`config.mk`:
```
export PLATFORM = asap7
export DESIGN_NAME = load_store_unit_flat
export DESIGN_NICKNAME = d
export VERILOG_FILES = /design/src/rtl/load_store_unit_if.sv /design/src/rtl/load_store_unit.sv /design/src/flat_wrapper.sv
export SDC_FILE = /design/constraint.sdc
export NUM_CORES = 1
export LEC_CHECK = 0
export ABC_AREA = 1
export ABC_CLOCK_PERIOD_IN_PS = 210
export BUFFER_PORTS_ARGS = -buffer_cell BUFx2_ASAP7_75t_R
export CAP_MARGIN = 10
export CORE_MARGIN = 1
export CORE_UTILIZATION = 45
export CORNER = BC
export CTS_CLUSTER_SIZE = 10
export DETAILED_ROUTE_END_ITERATION = 8
export GPL_ROUTABILITY_DRIVEN = 0
export PLACE_DENSITY_LB_ADDON = 0.3
export SLEW_MARGIN = 10
export SYNTH_ARGS = -nofsm -noshare
export SYNTH_HDL_FRONTEND = slang
export SYNTH_SLANG_ARGS = --single-unit
```
`constraint.sdc`:
```
# times in ps, capacitances in fF
create_clock -name clk -period 210 [get_ports clk]
set_input_delay 42 -clock clk [delete_from_list [all_inputs] [get_ports clk]]
set_output_delay 42 -clock clk [all_outputs]
set_load 1 [all_outputs]
```
`src/rtl/load_store_unit_if.sv`:
```
// Bundle of the pipeline request/response handshake and the DataMemory bus.
// The slave modport is the load/store unit's view. The master modport is the
// environment's view: the pipeline MEM stage plus the memory returning read data.
interface load_store_unit_if;
  logic        req_valid;
  logic        req_ready;
  logic        req_write;
  logic [1:0]  req_size;
  logic        req_unsigned;
  logic [31:0] req_addr;
  logic [31:0] req_wdata;
  logic        resp_valid;
  logic        resp_ready;
  logic [31:0] resp_rdata;
  logic        resp_err;
  logic [31:0] MemAddr;
  logic        MemRead;
  logic        MemWrite;
  logic [31:0] MemWriteData;
  logic [31:0] MemReadData;

  modport master (
    output req_valid, req_write, req_size, req_unsigned, req_addr, req_wdata,
    output resp_ready, MemReadData,
    input  req_ready, resp_valid, resp_rdata, resp_err,
    input  MemAddr, MemRead, MemWrite, MemWriteData
  );

  modport slave (
    input  req_valid, req_write, req_size, req_unsigned, req_addr, req_wdata,
    input  resp_ready, MemReadData,
    output req_ready, resp_valid, resp_rdata, resp_err,
    output MemAddr, MemRead, MemWrite, MemWriteData
  );
endinterface

```
`src/rtl/load_store_unit.sv`:
```
// Load/store unit: one request at a time, byte/halfword/word accesses to a
// word-addressed memory. Sub-word stores are done as read-modify-write.
// Strobes are decoded straight from the state so each lasts exactly one cycle
// and both are low in IDLE and RESP.
module load_store_unit #(
  parameter int MEM_WORDS = 32
) (
  input  logic               clk,
  input  logic               reset,
  load_store_unit_if.slave   bus
);

  typedef enum logic [1:0] {
    IDLE = 2'd0,
    RD   = 2'd1,
    WR   = 2'd2,
    RESP = 2'd3
  } state_t;

  state_t      state_q, state_d;
  logic        write_q, write_d;
  logic [1:0]  size_q, size_d;
  logic        uns_q, uns_d;
  logic [1:0]  off_q, off_d;
  logic [15:0] wdata_q, wdata_d;
  logic [31:0] rdata_q, rdata_d;
  logic        err_q, err_d;
  logic [31:0] mem_addr_q, mem_addr_d;
  logic [31:0] mem_wdata_q, mem_wdata_d;

  logic        range_err;
  logic        acc_err;
  logic [7:0]  rd_byte;
  logic [15:0] rd_half;
  logic [31:0] load_val;
  logic [31:0] wdata_rep;
  logic [3:0]  lane_hit;
  logic [31:0] merged;

  // Request checks on the raw inputs, evaluated in the accept cycle.
  assign range_err = {2'b00, bus.req_addr[31:2]} >= 32'(MEM_WORDS);
  assign acc_err   = (bus.req_size == 2'b11)
                   | ((bus.req_size == 2'b01) & bus.req_addr[0])
                   | ((bus.req_size == 2'b10) & (bus.req_addr[1:0] != 2'b00))
                   | range_err;

  // Lane selection out of the word being read (little-endian lanes).
  always_comb begin
    rd_byte = bus.MemReadData[7:0];
    case (off_q)
      2'd0:    rd_byte = bus.MemReadData[7:0];
      2'd1:    rd_byte = bus.MemReadData[15:8];
      2'd2:    rd_byte = bus.MemReadData[23:16];
      default: rd_byte = bus.MemReadData[31:24];
    endcase
    rd_half = off_q[1] ? bus.MemReadData[31:16] : bus.MemReadData[15:0];
  end

  // Right-justify the selected lane and extend it.
  always_comb begin
    load_val = bus.MemReadData;
    case (size_q)
      2'b00:   load_val = uns_q ? {24'd0, rd_byte} : {{24{rd_byte[7]}}, rd_byte};
      2'b01:   load_val = uns_q ? {16'd0, rd_half} : {{16{rd_half[15]}}, rd_half};
      default: load_val = bus.MemReadData;
    endcase
  end

  // Store data replicated onto every lane; the lane mask picks which one lands.
  assign wdata_rep = (size_q == 2'b00) ? {4{wdata_q[7:0]}} : {2{wdata_q}};

  generate
    for (genvar gi = 0; gi < 4; gi++) begin : g_lane
      assign lane_hit[gi] = (size_q == 2'b00) ? (off_q == 2'(gi))
                                              : (off_q[1] == 1'(gi / 2));
      assign merged[8*gi +: 8] = lane_hit[gi] ? wdata_rep[8*gi +: 8]
                                              : bus.MemReadData[8*gi +: 8];
    end
  endgenerate

  // Next-state and datapath update for the request sequencer.
  always_comb begin
    state_d     = state_q;
    write_d     = write_q;
    size_d      = size_q;
    uns_d       = uns_q;
    off_d       = off_q;
    wdata_d     = wdata_q;
    rdata_d     = rdata_q;
    err_d       = err_q;
    mem_addr_d  = mem_addr_q;
    mem_wdata_d = mem_wdata_q;
    case (state_q)
      IDLE: begin
        if (bus.req_valid) begin
          write_d    = bus.req_write;
          size_d     = bus.req_size;
          uns_d      = bus.req_unsigned;
          off_d      = bus.req_addr[1:0];
          wdata_d    = bus.req_wdata[15:0];
          mem_addr_d = {bus.req_addr[31:2], 2'b00};
          rdata_d    = 32'd0;
          err_d      = acc_err;
          if (acc_err) begin
            state_d = RESP;
          end else if (!bus.req_write) begin
            state_d = RD;
          end else if (bus.req_size == 2'b10) begin
            mem_wdata_d = bus.req_wdata;
            state_d     = WR;
          end else begin
            state_d = RD;
          end
        end
      end
      RD: begin
        if (write_q) begin
          mem_wdata_d = merged;
          state_d     = WR;
        end else begin
          rdata_d = load_val;
          state_d = RESP;
        end
      end
      WR: begin
        state_d = RESP;
      end
      default: begin
        if (bus.resp_ready) begin
          state_d = IDLE;
        end
      end
    endcase
  end

  // State and datapath registers with synchronous reset.
  always_ff @(posedge clk) begin
    if (reset) begin
      state_q     <= IDLE;
      write_q     <= 1'b0;
      size_q      <= 2'b00;
      uns_q       <= 1'b0;
      off_q       <= 2'b00;
      wdata_q     <= 16'd0;
      rdata_q     <= 32'd0;
      err_q       <= 1'b0;
      mem_addr_q  <= 32'd0;
      mem_wdata_q <= 32'd0;
    end else begin
      state_q     <= state_d;
      write_q     <= write_d;
      size_q      <= size_d;
      uns_q       <= uns_d;
      off_q       <= off_d;
      wdata_q     <= wdata_d;
      rdata_q     <= rdata_d;
      err_q       <= err_d;
      mem_addr_q  <= mem_addr_d;
      mem_wdata_q <= mem_wdata_d;
    end
  end

  assign bus.req_ready    = (state_q == IDLE);
  assign bus.resp_valid   = (state_q == RESP);
  assign bus.resp_rdata   = rdata_q;
  assign bus.resp_err     = err_q;
  assign bus.MemRead      = (state_q == RD);
  assign bus.MemWrite     = (state_q == WR);
  assign bus.MemAddr      = mem_addr_q;
  assign bus.MemWriteData = mem_wdata_q;

endmodule
```
`src/flat_wrapper.sv`:
```
// flat-port wrapper written by rule: the top's interface ports become plain ports
module load_store_unit_flat 
#(
  parameter int MEM_WORDS = 32
)
  (clk, reset, bus_req_valid, bus_req_write, bus_req_size, bus_req_unsigned, bus_req_addr, bus_req_wdata, bus_resp_ready, bus_MemReadData, bus_req_ready, bus_resp_valid, bus_resp_rdata, bus_resp_err, bus_MemAddr, bus_MemRead, bus_MemWrite, bus_MemWriteData);
  load_store_unit_if bus_i ();
  input  logic clk;
  input  logic reset;
  input wire logic [$bits(bus_i.req_valid)-1:0] bus_req_valid;
  input wire logic [$bits(bus_i.req_write)-1:0] bus_req_write;
  input wire logic [$bits(bus_i.req_size)-1:0] bus_req_size;
  input wire logic [$bits(bus_i.req_unsigned)-1:0] bus_req_unsigned;
  input wire logic [$bits(bus_i.req_addr)-1:0] bus_req_addr;
  input wire logic [$bits(bus_i.req_wdata)-1:0] bus_req_wdata;
  input wire logic [$bits(bus_i.resp_ready)-1:0] bus_resp_ready;
  input wire logic [$bits(bus_i.MemReadData)-1:0] bus_MemReadData;
  output wire logic [$bits(bus_i.req_ready)-1:0] bus_req_ready;
  output wire logic [$bits(bus_i.resp_valid)-1:0] bus_resp_valid;
  output wire logic [$bits(bus_i.resp_rdata)-1:0] bus_resp_rdata;
  output wire logic [$bits(bus_i.resp_err)-1:0] bus_resp_err;
  output wire logic [$bits(bus_i.MemAddr)-1:0] bus_MemAddr;
  output wire logic [$bits(bus_i.MemRead)-1:0] bus_MemRead;
  output wire logic [$bits(bus_i.MemWrite)-1:0] bus_MemWrite;
  output wire logic [$bits(bus_i.MemWriteData)-1:0] bus_MemWriteData;
  assign bus_i.req_valid = bus_req_valid;
  assign bus_i.req_write = bus_req_write;
  assign bus_i.req_size = bus_req_size;
  assign bus_i.req_unsigned = bus_req_unsigned;
  assign bus_i.req_addr = bus_req_addr;
  assign bus_i.req_wdata = bus_req_wdata;
  assign bus_i.resp_ready = bus_resp_ready;
  assign bus_i.MemReadData = bus_MemReadData;
  assign bus_req_ready = bus_i.req_ready;
  assign bus_resp_valid = bus_i.resp_valid;
  assign bus_resp_rdata = bus_i.resp_rdata;
  assign bus_resp_err = bus_i.resp_err;
  assign bus_MemAddr = bus_i.MemAddr;
  assign bus_MemRead = bus_i.MemRead;
  assign bus_MemWrite = bus_i.MemWrite;
  assign bus_MemWriteData = bus_i.MemWriteData;
  load_store_unit #(.MEM_WORDS(MEM_WORDS)) u_core (.clk(clk), .reset(reset), .bus(bus_i));
endmodule
```
==> metrics.md, run 1 <==
| Metric | Value |
|---|---|
| Buffers on Ports | between 200 and 250 |
| Die area | 292.2 µm² |
| R2R Path End | u_core.bus.resp_rdata[6] |
| Critical Path, Cell by Cell | BUFx3 -> AND3x1 -> BUFx6f -> NOR2x2 -> BUFx3 -> NAND2x1 -> AOI21x1 |
| Die height | about 17 µm |
| Worst-case clock buffer depth | 2 |
| CP Capture Type | register |
| Yosys top cell by area | DFFHQNx1 |
| Outcome | complete, no violations |
| Pre-CTS setup slack | ~1.5 ps |
| Layout Cells excl Fill | between 1000 and 1500 |
| Worst-path fanout max | 20 |
| Clk slew on worst S/H paths | around 11 ps |
| Final Hold Fails | 0 |
| Sequential element share of the synthesized area | 33.85% |
| Crit path largest cell delay | around 45 ps |
| CP Data Arrival Time | about 260 ps |
| FP Rows | 55 |
| # IOs | between 200 and 250 |
| Hold Startpoint | bus_req_addr[6] |
| Cell Count Post-Placement | 1167 |
| Cell mode on critical path | BUFx3 |
| Nets | 1237 |
| PnR worst setup slack | approximately 5.8 ps |
| Largest net degree at the start of global routing | between 50 and 60 |
| # fillers | around 1200 |
| Post-Syn Area | between 100 and 150 µm² |
| Worst hold path type | in -> reg |
| Global-route wire length before repair | between 3 and 4 mm |
| RSZ-0062 raised after global routing | true |
| Multi-input logic area | 55.26 µm² |
| Reg area | roughly 35 µm² |
| Async S/R FF share, synth | 0% |
| WL final | 2.599 mm |
| Max Fclk | roughly 4900 MHz |
| WS Path Type | reg -> reg |
| Vias per std cell | approximately 6.7 |
| Final Slew Violations | 0 |
| Dpl cell area | 119.0 µm² |
| CTS tree | built |
| Synth Instances | between 800 and 900 |
| Max Cap Viol | 0 |
| Synth cell types | 31 |
| DRT iter0 DRCs | around 150 |
| DRT Pass-1 Iters | 4 |
| Worst-skew pair later-pin latency | 62 ps |
| Synth top cells by count | INVx1, NOR2x1, DFFHQNx1 |
| Worst setup path end | u_core.bus.resp_rdata[6] |
| Post-layout util | 58.23% |
| Syn_area_per_cell | between 0.1 and 0.15 µm² |
| Startpoint types | register |
| Fin area | ~130 µm² |
| Antenna-violating nets left | 0 |
| Diode count | 0 |
| Post-synth top area share | 33.85% |
| Via count | between 8000 and 9000 |
| Wire per inst | 2.069 µm |
| Drc violations | 0 |
| Vias in the first global route | approximately 7800 |
| Slew of the pin with the lowest slew margin | between 100 and 150 ps |
| Worst r2r src | u_core.state_q[0] |
| Global route overflow | 0 |
| Setup TNS | 0 ps |
| Global Route Usage Sum | 10.88% |
| Final setup vio count | 0 |
| Crit share post-route | between 90 and 100% |
| CTS buffer count | 17 |
| DPL Wire Length | roughly 2 mm |
| Die width | about 17 µm |
| Slew HR | around 55% |
| Pwr/cell area | ~24000 nW/µm² |
| Share of cells above drive strength 1 | between 40 and 50% |
| Critical-path top delay cell | DFFHQNx2 |
| Syn. warnings | 1 |
| Layout area overhead | 27.09% |
| Most area-consuming cells after synthesis | DFFHQNx1, NOR2x1, OA21x2 |
| Clock root cell | BUFx4 |
| Pleak | around 80 nW |
| TritonCTS Sinks | 119 |
| Core Region | between 200 and 250 µm² |
| H-tree depth | 4 |
| Most common cell in the netlist | INVx1 |
| Peak supply drop | ~0.0076 V |
| Initial Util | between 40% and 50% |
| Top_reg_cell synth | DFFHQNx1 |
| Synthesis-stage register bit count | between 100 and 150 |
| Reg2reg setup slack | approximately 5.8 ps |
| Worst Setup SP | u_core.state_q[0] |
| CP Data Required Time | approximately 270 ps |
| Reg2Reg Depth | 7 |
| Final Skew | between 3 and 4 ps |
| Crit path time final | between 200 and 250 ps |
[layout by cell type, fill, tap and decap left out, drive strengths merged]
cell | Yosys | layout
NAND2 | 37 | 37
AOI21 | 56 | 56
AO22 | 27 | 27
AO21 | 69 | 69
INV | 155 | 160
OA21 | 103 | 103
BUF | 63 | 325
TIELO | 1 | 2
AO32 | 3 | 3
NAND3 | 1 | 1
OAI21 | 64 | 64
AND2 | 22 | 22
OR3 | 1 | 1
AND3 | 4 | 4
OAI22 | 20 | 20
OR2 | 2 | 2
DFFHQN | 119 | 119
NOR3 | 1 | 1
OR4 | 1 | 1
NOR2 | 129 | 129
[per-layer routing]
| layer | share of wire, % | track usage, % | wire length (µm) | vias to the layer above |
|---|---|---|---|---|
| M1 | - | - | - | 3338 |
| M2 | 38 | 25.16 | 985 | 4375 |
| M3 | 46 | 20.18 | 1192 | 553 |
| M4 | 13 | 5.199 | 330 | 105 |
| M5 | 3.5 | 2.925 | 90 | 0 |
| M6 | 0 | 0 | 0 | 0 |
| M7 | 0 | 0 | 0 | - |
[per-stage QoR]
step                total power, mW  hold WS, ps
finish                        3.088        6.070
detailed placement            1.840        37.73
global route                  3.164        3.026
CTS                           3.077        1.211
global placement              1.837        37.31
floorplan                     1.665        36.53
[report_power, final]
group	leakage (nW)	switching, mW	internal (mW)
Sequential	19.5	0.0352	0.969
Clock	6.16	0.398	0.829
Combinational	54.6	0.466	0.391
Total	80.2	0.899	2.19
[sequential cells by signal, indices dropped and copies added, names as in the netlist]
register	count
u_core.bus.MemWriteData	32
u_core.bus.resp_rdata	32
u_core.bus.MemAddr	30
u_core.wdata_q	16
u_core.off_q	2
u_core.size_q	2
u_core.state_q	2
u_core.bus.resp_err	1
u_core.uns_q	1
u_core.write_q	1
[how the worst min path moves through the flow]
stage	depth (start not counted)	slack [ps]	end
floorplan	1	37	u_core.wdata_q[10]
global placement	1	37	u_core.wdata_q[13]
detailed placement	1	38	u_core.wdata_q[11]
CTS	3	1	u_core.state_q[1]
global route	3	3	u_core.bus.MemAddr[6]
finish	3	6	u_core.bus.MemAddr[6]
[cells by family (layout without fill, tap and decap cells)]
kind of cell | after synthesis | after routing | synth area share (%)
flip-flops | 119 | 119 | 33.85
buffers and inverters | 218 | 485 | 12.26
AO/OA/AOI/OAI | 342 | 342 | 36.45
other | 1 | 2 | 0.04267
AND/OR/NAND/NOR | 198 | 198 | 17.39
[area by class of cell]
class / instances / area share (%)
multi-input cells: 540 / 42.41
flip-flops and latches: 119 / 26.65
repair buffers: 298 / 18.17
inverters: 155 / 5.282
clock buffers: 27 / 4.633
well taps: 110 / 2.462
clock inverters: 5 / 0.3245
tie cells: 2 / 0.06714
[worst max-delay path: cells and delay by family (launching register included)]
family	cells	cell delay, ps
AOI/OAI and AO/OA	1	9
and+or+nand+nor	3	64
DFF	1	45
buffers and inverters	3	71
[timing repair]
item,CTS,global route
setup buffers,2,10
hold buffers,44,1
gates resized for setup,10,5
endpoints found under the hold margin,44,1
gates cloned,0,0
endpoints found under the setup margin,1,4
Power figures use the tool's default switching activity.
==> inputs of run 2 (changes only) <==
--- a/config.mk
+++ b/config.mk
@@ -9,7 +9,7 @@
 export ABC_CLOCK_PERIOD_IN_PS = 210
 export BUFFER_PORTS_ARGS = -buffer_cell BUFx2_ASAP7_75t_R
 export CAP_MARGIN = 10
-export CORE_MARGIN = 1
+export CORE_MARGIN = 1.5
 export CORE_UTILIZATION = 45
 export CORNER = BC
 export CTS_CLUSTER_SIZE = 10
==> constraint.sdc (replaced) <==
# times in ps, capacitances in fF
create_clock -name clk -period 210 [get_ports clk]
set_input_delay 42 -clock clk [delete_from_list [all_inputs] [get_ports clk]]
set_output_delay 42 -clock clk [all_outputs]
set_load 2 [all_outputs]
==> run 2 against run 1 <==
Worst hold slack got worse by 1.4 ps. Via count barely moved. Wire length rose by 3.8%. Worst setup slack improved by 0.33 ps. Non-clock buffer count fell by 4. Critical path type unchanged.
==> metrics.md, run 2 (synthesis gave the netlist of run 1 again) <==
| Metric | Value |
|---|---|
| Outcome | complete, no violations |
| M2 Routed Length | 1.035 mm (+5.1%) |
| # IOs | 205 (unchanged) |
| Reg2Reg Depth | 7 (unchanged) |
| Final Slew Violations | 0 (unchanged) |
| PnR worst setup slack | 6.152 ps (+0.3333 ps) |
| DRT Pass-1 Iters | 4 (unchanged) |
| Crit share post-route | 97.07% (-0.16 points) |
| Logic pwr share | 29.4% (+1.7 points) |
| Switching Power | 0.8949 mW (-0.49%) |
| Worst-skew pair later-pin latency | 61 ps (about the same) |
| CP Capture Type | register |
| Layout Cells excl Fill | 1251 (-0.40%) |
| Peak supply drop | 0.008339 V (+10%) |
| Clk slew on worst S/H paths | 11 ps (about the same) |
| Max Cap Viol | 0 (unchanged) |
| Pwr/cell area | 23190 nW/µm² (-2.2%) |
| Reg2reg setup slack | 6 ps (about the same) |
| Post-layout util | 58.06% (-0.18 points) |
| Crit path buf inv count | 3 (unchanged) |
| Hold endpoint | u_core.state_q[0] |
| Clk network pwr share | 37.3% (-2.4 points) |
| R2R Path End | u_core.bus.resp_rdata[6] |
| Slew HR | 71.49% (+17 points) |
| Crit-path leading delay family | buffers and inverters |
| Setup TNS | 0 ps (unchanged) |
| Worst hold path type | in -> reg |
| DR WL M4 | 336 µm (+1.8%) |
| WL final | 2.698 mm (+3.8%) |
| DR WL M3 | 1.209 mm (+1.4%) |
| Worst Setup SP | u_core.state_q[0] |
| Worst r2r src | u_core.state_q[0] |
| Pleak | 79.89 nW (-0.43%) |
| Diode count | 0 (unchanged) |
| Wire per inst | 2.157 µm (+4.2%) |
| Max Fclk | 4906 MHz (+0.16%) |
| Switching part of the total | 29.72% (+0.60 points) |
| Die height | 18.09 µm (+5.9%) |
| Largest net degree at the start of global routing | 40 (-26%) |
| Top Layer Used | M5 |
| Die width | 18.09 µm (+5.9%) |
| CP Data Required Time | 257 ps (-9 ps) |
| Nets | 1233 (-0.32%) |
| Layout area overhead | 26.71% |
| Startpoint types | register |
| Crit path largest cell delay | 47 ps (+2 ps) |
| Crit path time final | 203.8 ps (-0.3333 ps) |
| Global-route wire length before repair | 4.075 mm (+2.8%) |
| CTS tree | built |
| RSZ-0062 raised after global routing | false |
| H-tree depth | 4 (unchanged) |
| Sequential share of power | 33.4% (+0.9 points) |
| Worst-path fanout max | 32 (+60%) |
| DRT iter0 DRCs | 120 (-22%) |
| Via count | 8366 (-0.060%) |
| DPL Wire Length | 2.124 mm (+5.7%) |
| Most frequent cells in the layout | BUFx2, INVx1, NOR2x1 |
| Cell Count Post-Placement | 1169 (+0.17%) |
| Critical-path top delay cell | DFFHQNx2 |
| Pre-CTS setup slack | 0.07085 ps (-1.400 ps) |
| Initial Util | 45.82% (unchanged) |
| Leading cell type in the layout, fill and taps excluded | BUFx2 |
| Hold Path Depth | 3 (unchanged) |
| CTS buffer count | 17 (unchanged) |
| Hold Startpoint | bus_resp_ready |
| Int Power | 2.117 mW (-3.3%) |
| Final setup vio count | 0 (unchanged) |
| Antenna-violating nets left | 0 (unchanged) |
| TritonCTS Sinks | 119 (unchanged) |
| Vias per std cell | 6.687 (+0.34%) |
| Worst-case clock buffer depth | 2 (unchanged) |
| FP Rows | 55 (unchanged) |
| Vias in the first global route | 7758 (-1.1%) |
| Final Skew | 2.881 ps (-0.9334 ps) |
| Die area | 327.4 µm² (+12%) |
| Critical Path, Cell by Cell | BUFx6f -> INVx2 -> AND3x2 -> BUFx24 -> OAI21x1 -> AO21x1 -> AOI21x1 |
| WS Path Type | reg -> reg |
| Buffers on Ports | 202 (unchanged) |
| Global Route Usage Sum | 9.876% (-1.0 points) |
| Final Hold Fails | 0 (unchanged) |
| Global route overflow | 0 (unchanged) |
| Slew of the pin with the lowest slew margin | 91.24 ps (-53.81 ps) |
| Share of cells above drive strength 1 | 40.93% (-0.083 points) |
| CP Data Arrival Time | 251 ps (-9 ps) |
| Core Region | 223.7 µm² (unchanged) |
| WHS | 4.696 ps (-1.374 ps) |
| Drc violations | 0 (unchanged) |
| Clock root cell | BUFx4 |
run 2: worst reg2reg max path, delay by kind of cell, from the launching register on:
family | cells | stage delay (ps)
DFF | 1 | 47
and+or+nand+nor | 1 | 28
AOI/OAI and AO/OA | 3 | 65
buffers and inverters | 3 | 51
run 2: layout make-up:
type                    count  area, µm²
fillers                  1225      93.84
tie cells                   2    0.08748
inverters                 155      6.882
clock buffers              28      5.628
clock inverters             3     0.2187
multi-input cells         540      55.21
repair buffers            294      23.93
flip-flops and latches    119      34.73
well taps                 110      3.208
run 2: worst max-delay path by stage:
| stage | end | slack [ps] | cells past startpoint |
|---|---|---|---|
| 3_3_place_gp | u_core.bus.MemWriteData[11] | 2 | 10 |
| 3_5_place_dp | u_core.bus.MemWriteData[11] | 0.07 | 10 |
| 5_1_grt | bus_req_ready | 0.8 | 3 |
| 4_1_cts | u_core.bus.resp_rdata[20] | 3 | 7 |
| 2_1_floorplan | u_core.bus.resp_rdata[21] | 21 | 7 |
| 6_report | u_core.bus.resp_rdata[6] | 6 | 7 |
run 2: per-stage QoR:
step	power [mW]	area (µm²)
3_3_place_gp	1.866	119.8
4_1_cts	3.005	129.4
3_5_place_dp	1.869	119.8
2_1_floorplan	1.686	102.6
5_1_grt	3.089	129.9
6_report	3.012	129.9
run 2: routing by layer:
metal	up-vias	global-route usage (%)
M6	0	0
M5	0	3.377
M7	-	0
M2	4375	22.42
M1	3329	-
M3	551	18.30
M4	111	4.501
run 2: repair_timing:
item	CTS	global route
cloned	0	0
endpoints found under the hold margin	44	0
setup buffers	3	4
hold buffers	44	0
pin swaps	0	1
resized for setup	9	2
endpoints found under the setup margin	1	19
run 2: power groups by stage:
stage	Clock (mW)	Sequential, mW	Combinational (mW)
after detailed placement	0	1.03	0.837
after global routing	1.16	1.01	0.923
after global placement	0	1.03	0.835
after floorplan	0	1.02	0.662
final	1.12	1.00	0.885
after CTS	1.13	1.00	0.870
==> inputs of run 3 (changes only) <==
--- a/config.mk
+++ b/config.mk
@@ -9,7 +9,7 @@
 export ABC_CLOCK_PERIOD_IN_PS = 210
 export BUFFER_PORTS_ARGS = -buffer_cell BUFx2_ASAP7_75t_R
 export CAP_MARGIN = 10
-export CORE_MARGIN = 1.5
+export CORE_MARGIN = 1.2
 export CORE_UTILIZATION = 45
 export CORNER = BC
 export CTS_CLUSTER_SIZE = 10
==> run 3 against run 2 <==
Flip-flop and latch count unchanged. Critical path type unchanged. Sequential power barely moved. Largest power group unchanged. Fmax decreased by 0.78%.
==> metrics.md, run 3 (synthesis gave the netlist of run 1 again) <==
| Metric | Value |
|---|---|
| Global Route Usage Sum | 10.34% (+0.46 points) |
| Worst-case clock buffer depth | 2 (unchanged) |
| Initial Util | 45.98% (+0.16 points) |
| Crit path buf inv count | 4 (+1) |
| Final setup vio count | 0 (unchanged) |
| Final Slew Violations | 0 (unchanged) |
| Via count | 8379 (+0.16%) |
| Vias per std cell | 6.676 (-0.16%) |
| Worst-skew pair later-pin latency | 62 ps (about the same) |
| Wire per inst | 2.077 µm (-3.7%) |
| # IOs | 205 (unchanged) |
| DR WL M3 | 1.191 mm (-1.5%) |
| Final Skew | 3.815 ps (+0.9344 ps) |
| Clk slew on worst S/H paths | 12 ps (about the same) |
| Buffers on Ports | 202 (unchanged) |
| Clock root cell | BUFx4 |
| DR WL M4 | 343 µm (+2.1%) |
| Peak supply drop | 0.007670 V (-8.0%) |
| Global-route wire length before repair | 3.980 mm (-2.3%) |
| Die height | 17.49 µm (-3.3%) |
| RSZ-0062 raised after global routing | false |
| Overall Power | 3.006 mW (-0.19%) |
| Leading cell type in the layout, fill and taps excluded | BUFx2 |
| Setup TNS | 0 ps (unchanged) |
| Most frequent cells in the layout | BUFx2, INVx1, NOR2x1 |
| Max Cap Viol | 0 (unchanged) |
| Critical Path, Cell by Cell | BUFx3 -> BUFx3 -> AND3x2 -> BUFx6f -> NOR2x2 -> BUFx12f -> NAND2x1 -> AOI21x1 |
| Nets | 1236 (+0.24%) |
| Antenna-violating nets left | 0 (unchanged) |
| CTS tree | built |
| Largest net degree at the start of global routing | 40 (unchanged) |
| Outcome | complete, no violations |
| Cell mode on critical path | BUFx3 |
| CP Capture Type | register |
| CTS buffer count | 17 (unchanged) |
| WL final | 2.607 mm (-3.4%) |
| Core Region | 222.9 µm² (-0.36%) |
| Die area | 306.0 µm² (-6.5%) |
| Drc violations | 0 (unchanged) |
| Vias in the first global route | 7757 (-0.013%) |
| CP Data Required Time | 266 ps (+9 ps) |
| Die width | 17.49 µm (-3.3%) |
| Crit path time final | 205.4 ps (+1.600 ps) |
| Pwr/cell area | 23220 nW/µm² (+0.15%) |
| Worst-path fanout max | 21 (-34%) |
| Max Fclk | 4867 MHz (-0.78%) |
| H-tree depth | 4 (unchanged) |
| Crit path largest cell delay | 42 ps (-6 ps) |
| DRT iter0 DRCs | 159 (+33%) |
| DRT Pass-1 Iters | 4 (unchanged) |
| Crit-path leading delay family | buffers and inverters |
| CP Data Arrival Time | 262 ps (+10 ps) |
| Critical-path top delay cell | DFFHQNx1 |
| # fillers | 1223 (-0.16%) |
| Global route overflow | 0 (unchanged) |
| Diode count | 0 (unchanged) |
| Slew of the pin with the lowest slew margin | 108.1 ps (+16.89 ps) |
| WS Path Type | reg -> reg |
| Slew HR | 66.21% (-5.3 points) |
| Worst hold path type | in -> reg |
| Startpoint types | register |
| DPL Wire Length | 2.063 mm (-2.9%) |
| FP Rows | 55 (unchanged) |
| M2 Routed Length | 977 µm (-5.6%) |
| TritonCTS Sinks | 119 (unchanged) |
| Final Hold Fails | 0 (unchanged) |
| Layout area overhead | 26.28% |
| Share of cells above drive strength 1 | 41.05% (+0.12 points) |
| Crit share post-route | 97.83% (+0.76 points) |
| Pleak | 79.31 nW (-0.73%) |
run 3: cell count changes in the layout (fill, tap and decap cells not counted):
cell / previous run / this run
BUFx2: 248 / 247
BUFx24: 3 / 2
DFFHQNx2: 2 / 1
AND2x4: 1 / 2
INVx5: 0 / 2
AND2x2: 21 / 20
BUFx6f: 21 / 12
BUFx12f: 1 / 2
DFFHQNx1: 117 / 118
BUFx12: 4 / 3
INVx3: 4 / 6
BUFx3: 25 / 36
run 3: timing repair:
item                                    CTS  global route
pin swaps                                 0             2
endpoints found under the setup margin    2            20
hold buffers                             45             0
resized for setup                         7             3
setup buffers                             4             6
cloned                                    0             0
hold endpoints to repair                 46             0
run 3: area by class of cell:
class	count	area, µm²	area share [%]
multi-input cells	540	55.27	42.70
flip-flops and latches	119	34.72	26.82
repair buffers	297	23.43	18.10
inverters	155	6.882	5.316
clock buffers	25	5.293	4.088
well taps	110	3.208	2.478
clock inverters	7	0.5686	0.4392
tie cells	2	0.08748	0.06758
run 3: metrics by stage:
stage,hold WS [ps],worst slack (ps),util [%],std cells,instance area (µm²)
2_1_floorplan,36.53,21.49,-,879,102.6
3_3_place_gp,37.25,2.735,53.42,1169,119.1
5_1_grt,2.533,0.1118,58.07,1255,129.5
3_5_place_dp,37.71,0.8863,53.42,1169,119.1
6_report,6.143,4.552,58.07,1255,129.5
4_1_cts,0.8574,1.258,57.75,1249,128.7
run 3: worst paths after layout:
path	cells after the start	slack [ps]	start	endpoint
max	8	5	u_core.state_q[1]	u_core.bus.resp_rdata[27]
min	3	6	bus_req_addr[3]	u_core.bus.MemAddr[3]
max reg2reg	8	5	u_core.state_q[1]	u_core.bus.resp_rdata[27]
min reg2reg	1	38	u_core.wdata_q[9]	u_core.wdata_q[9]
run 3: routing by layer:
metal  global-route usage [%]  share of wire (%)  vias up
M6                          0                  0        0
M5                      2.901                3.6        0
M3                      19.38                 46      594
M1                          -                  -     3336
M4                      4.866                 13      100
M7                          0                  0        -
M2                      23.56                 37     4349
run 3: report_power, final:
part           internal, mW  leakage, nW  switching, mW  total [mW]
Sequential            0.969         19.5         0.0353        1.00
Clock                 0.724         5.47          0.396        1.12
Combinational         0.394         54.4          0.487       0.881
Total                  2.09         79.3          0.919        3.01
run 3: tightest hold or removal path: stages:
cell and delay (ps):
BUFx2 10, BUFx2 12, OA21x2 16
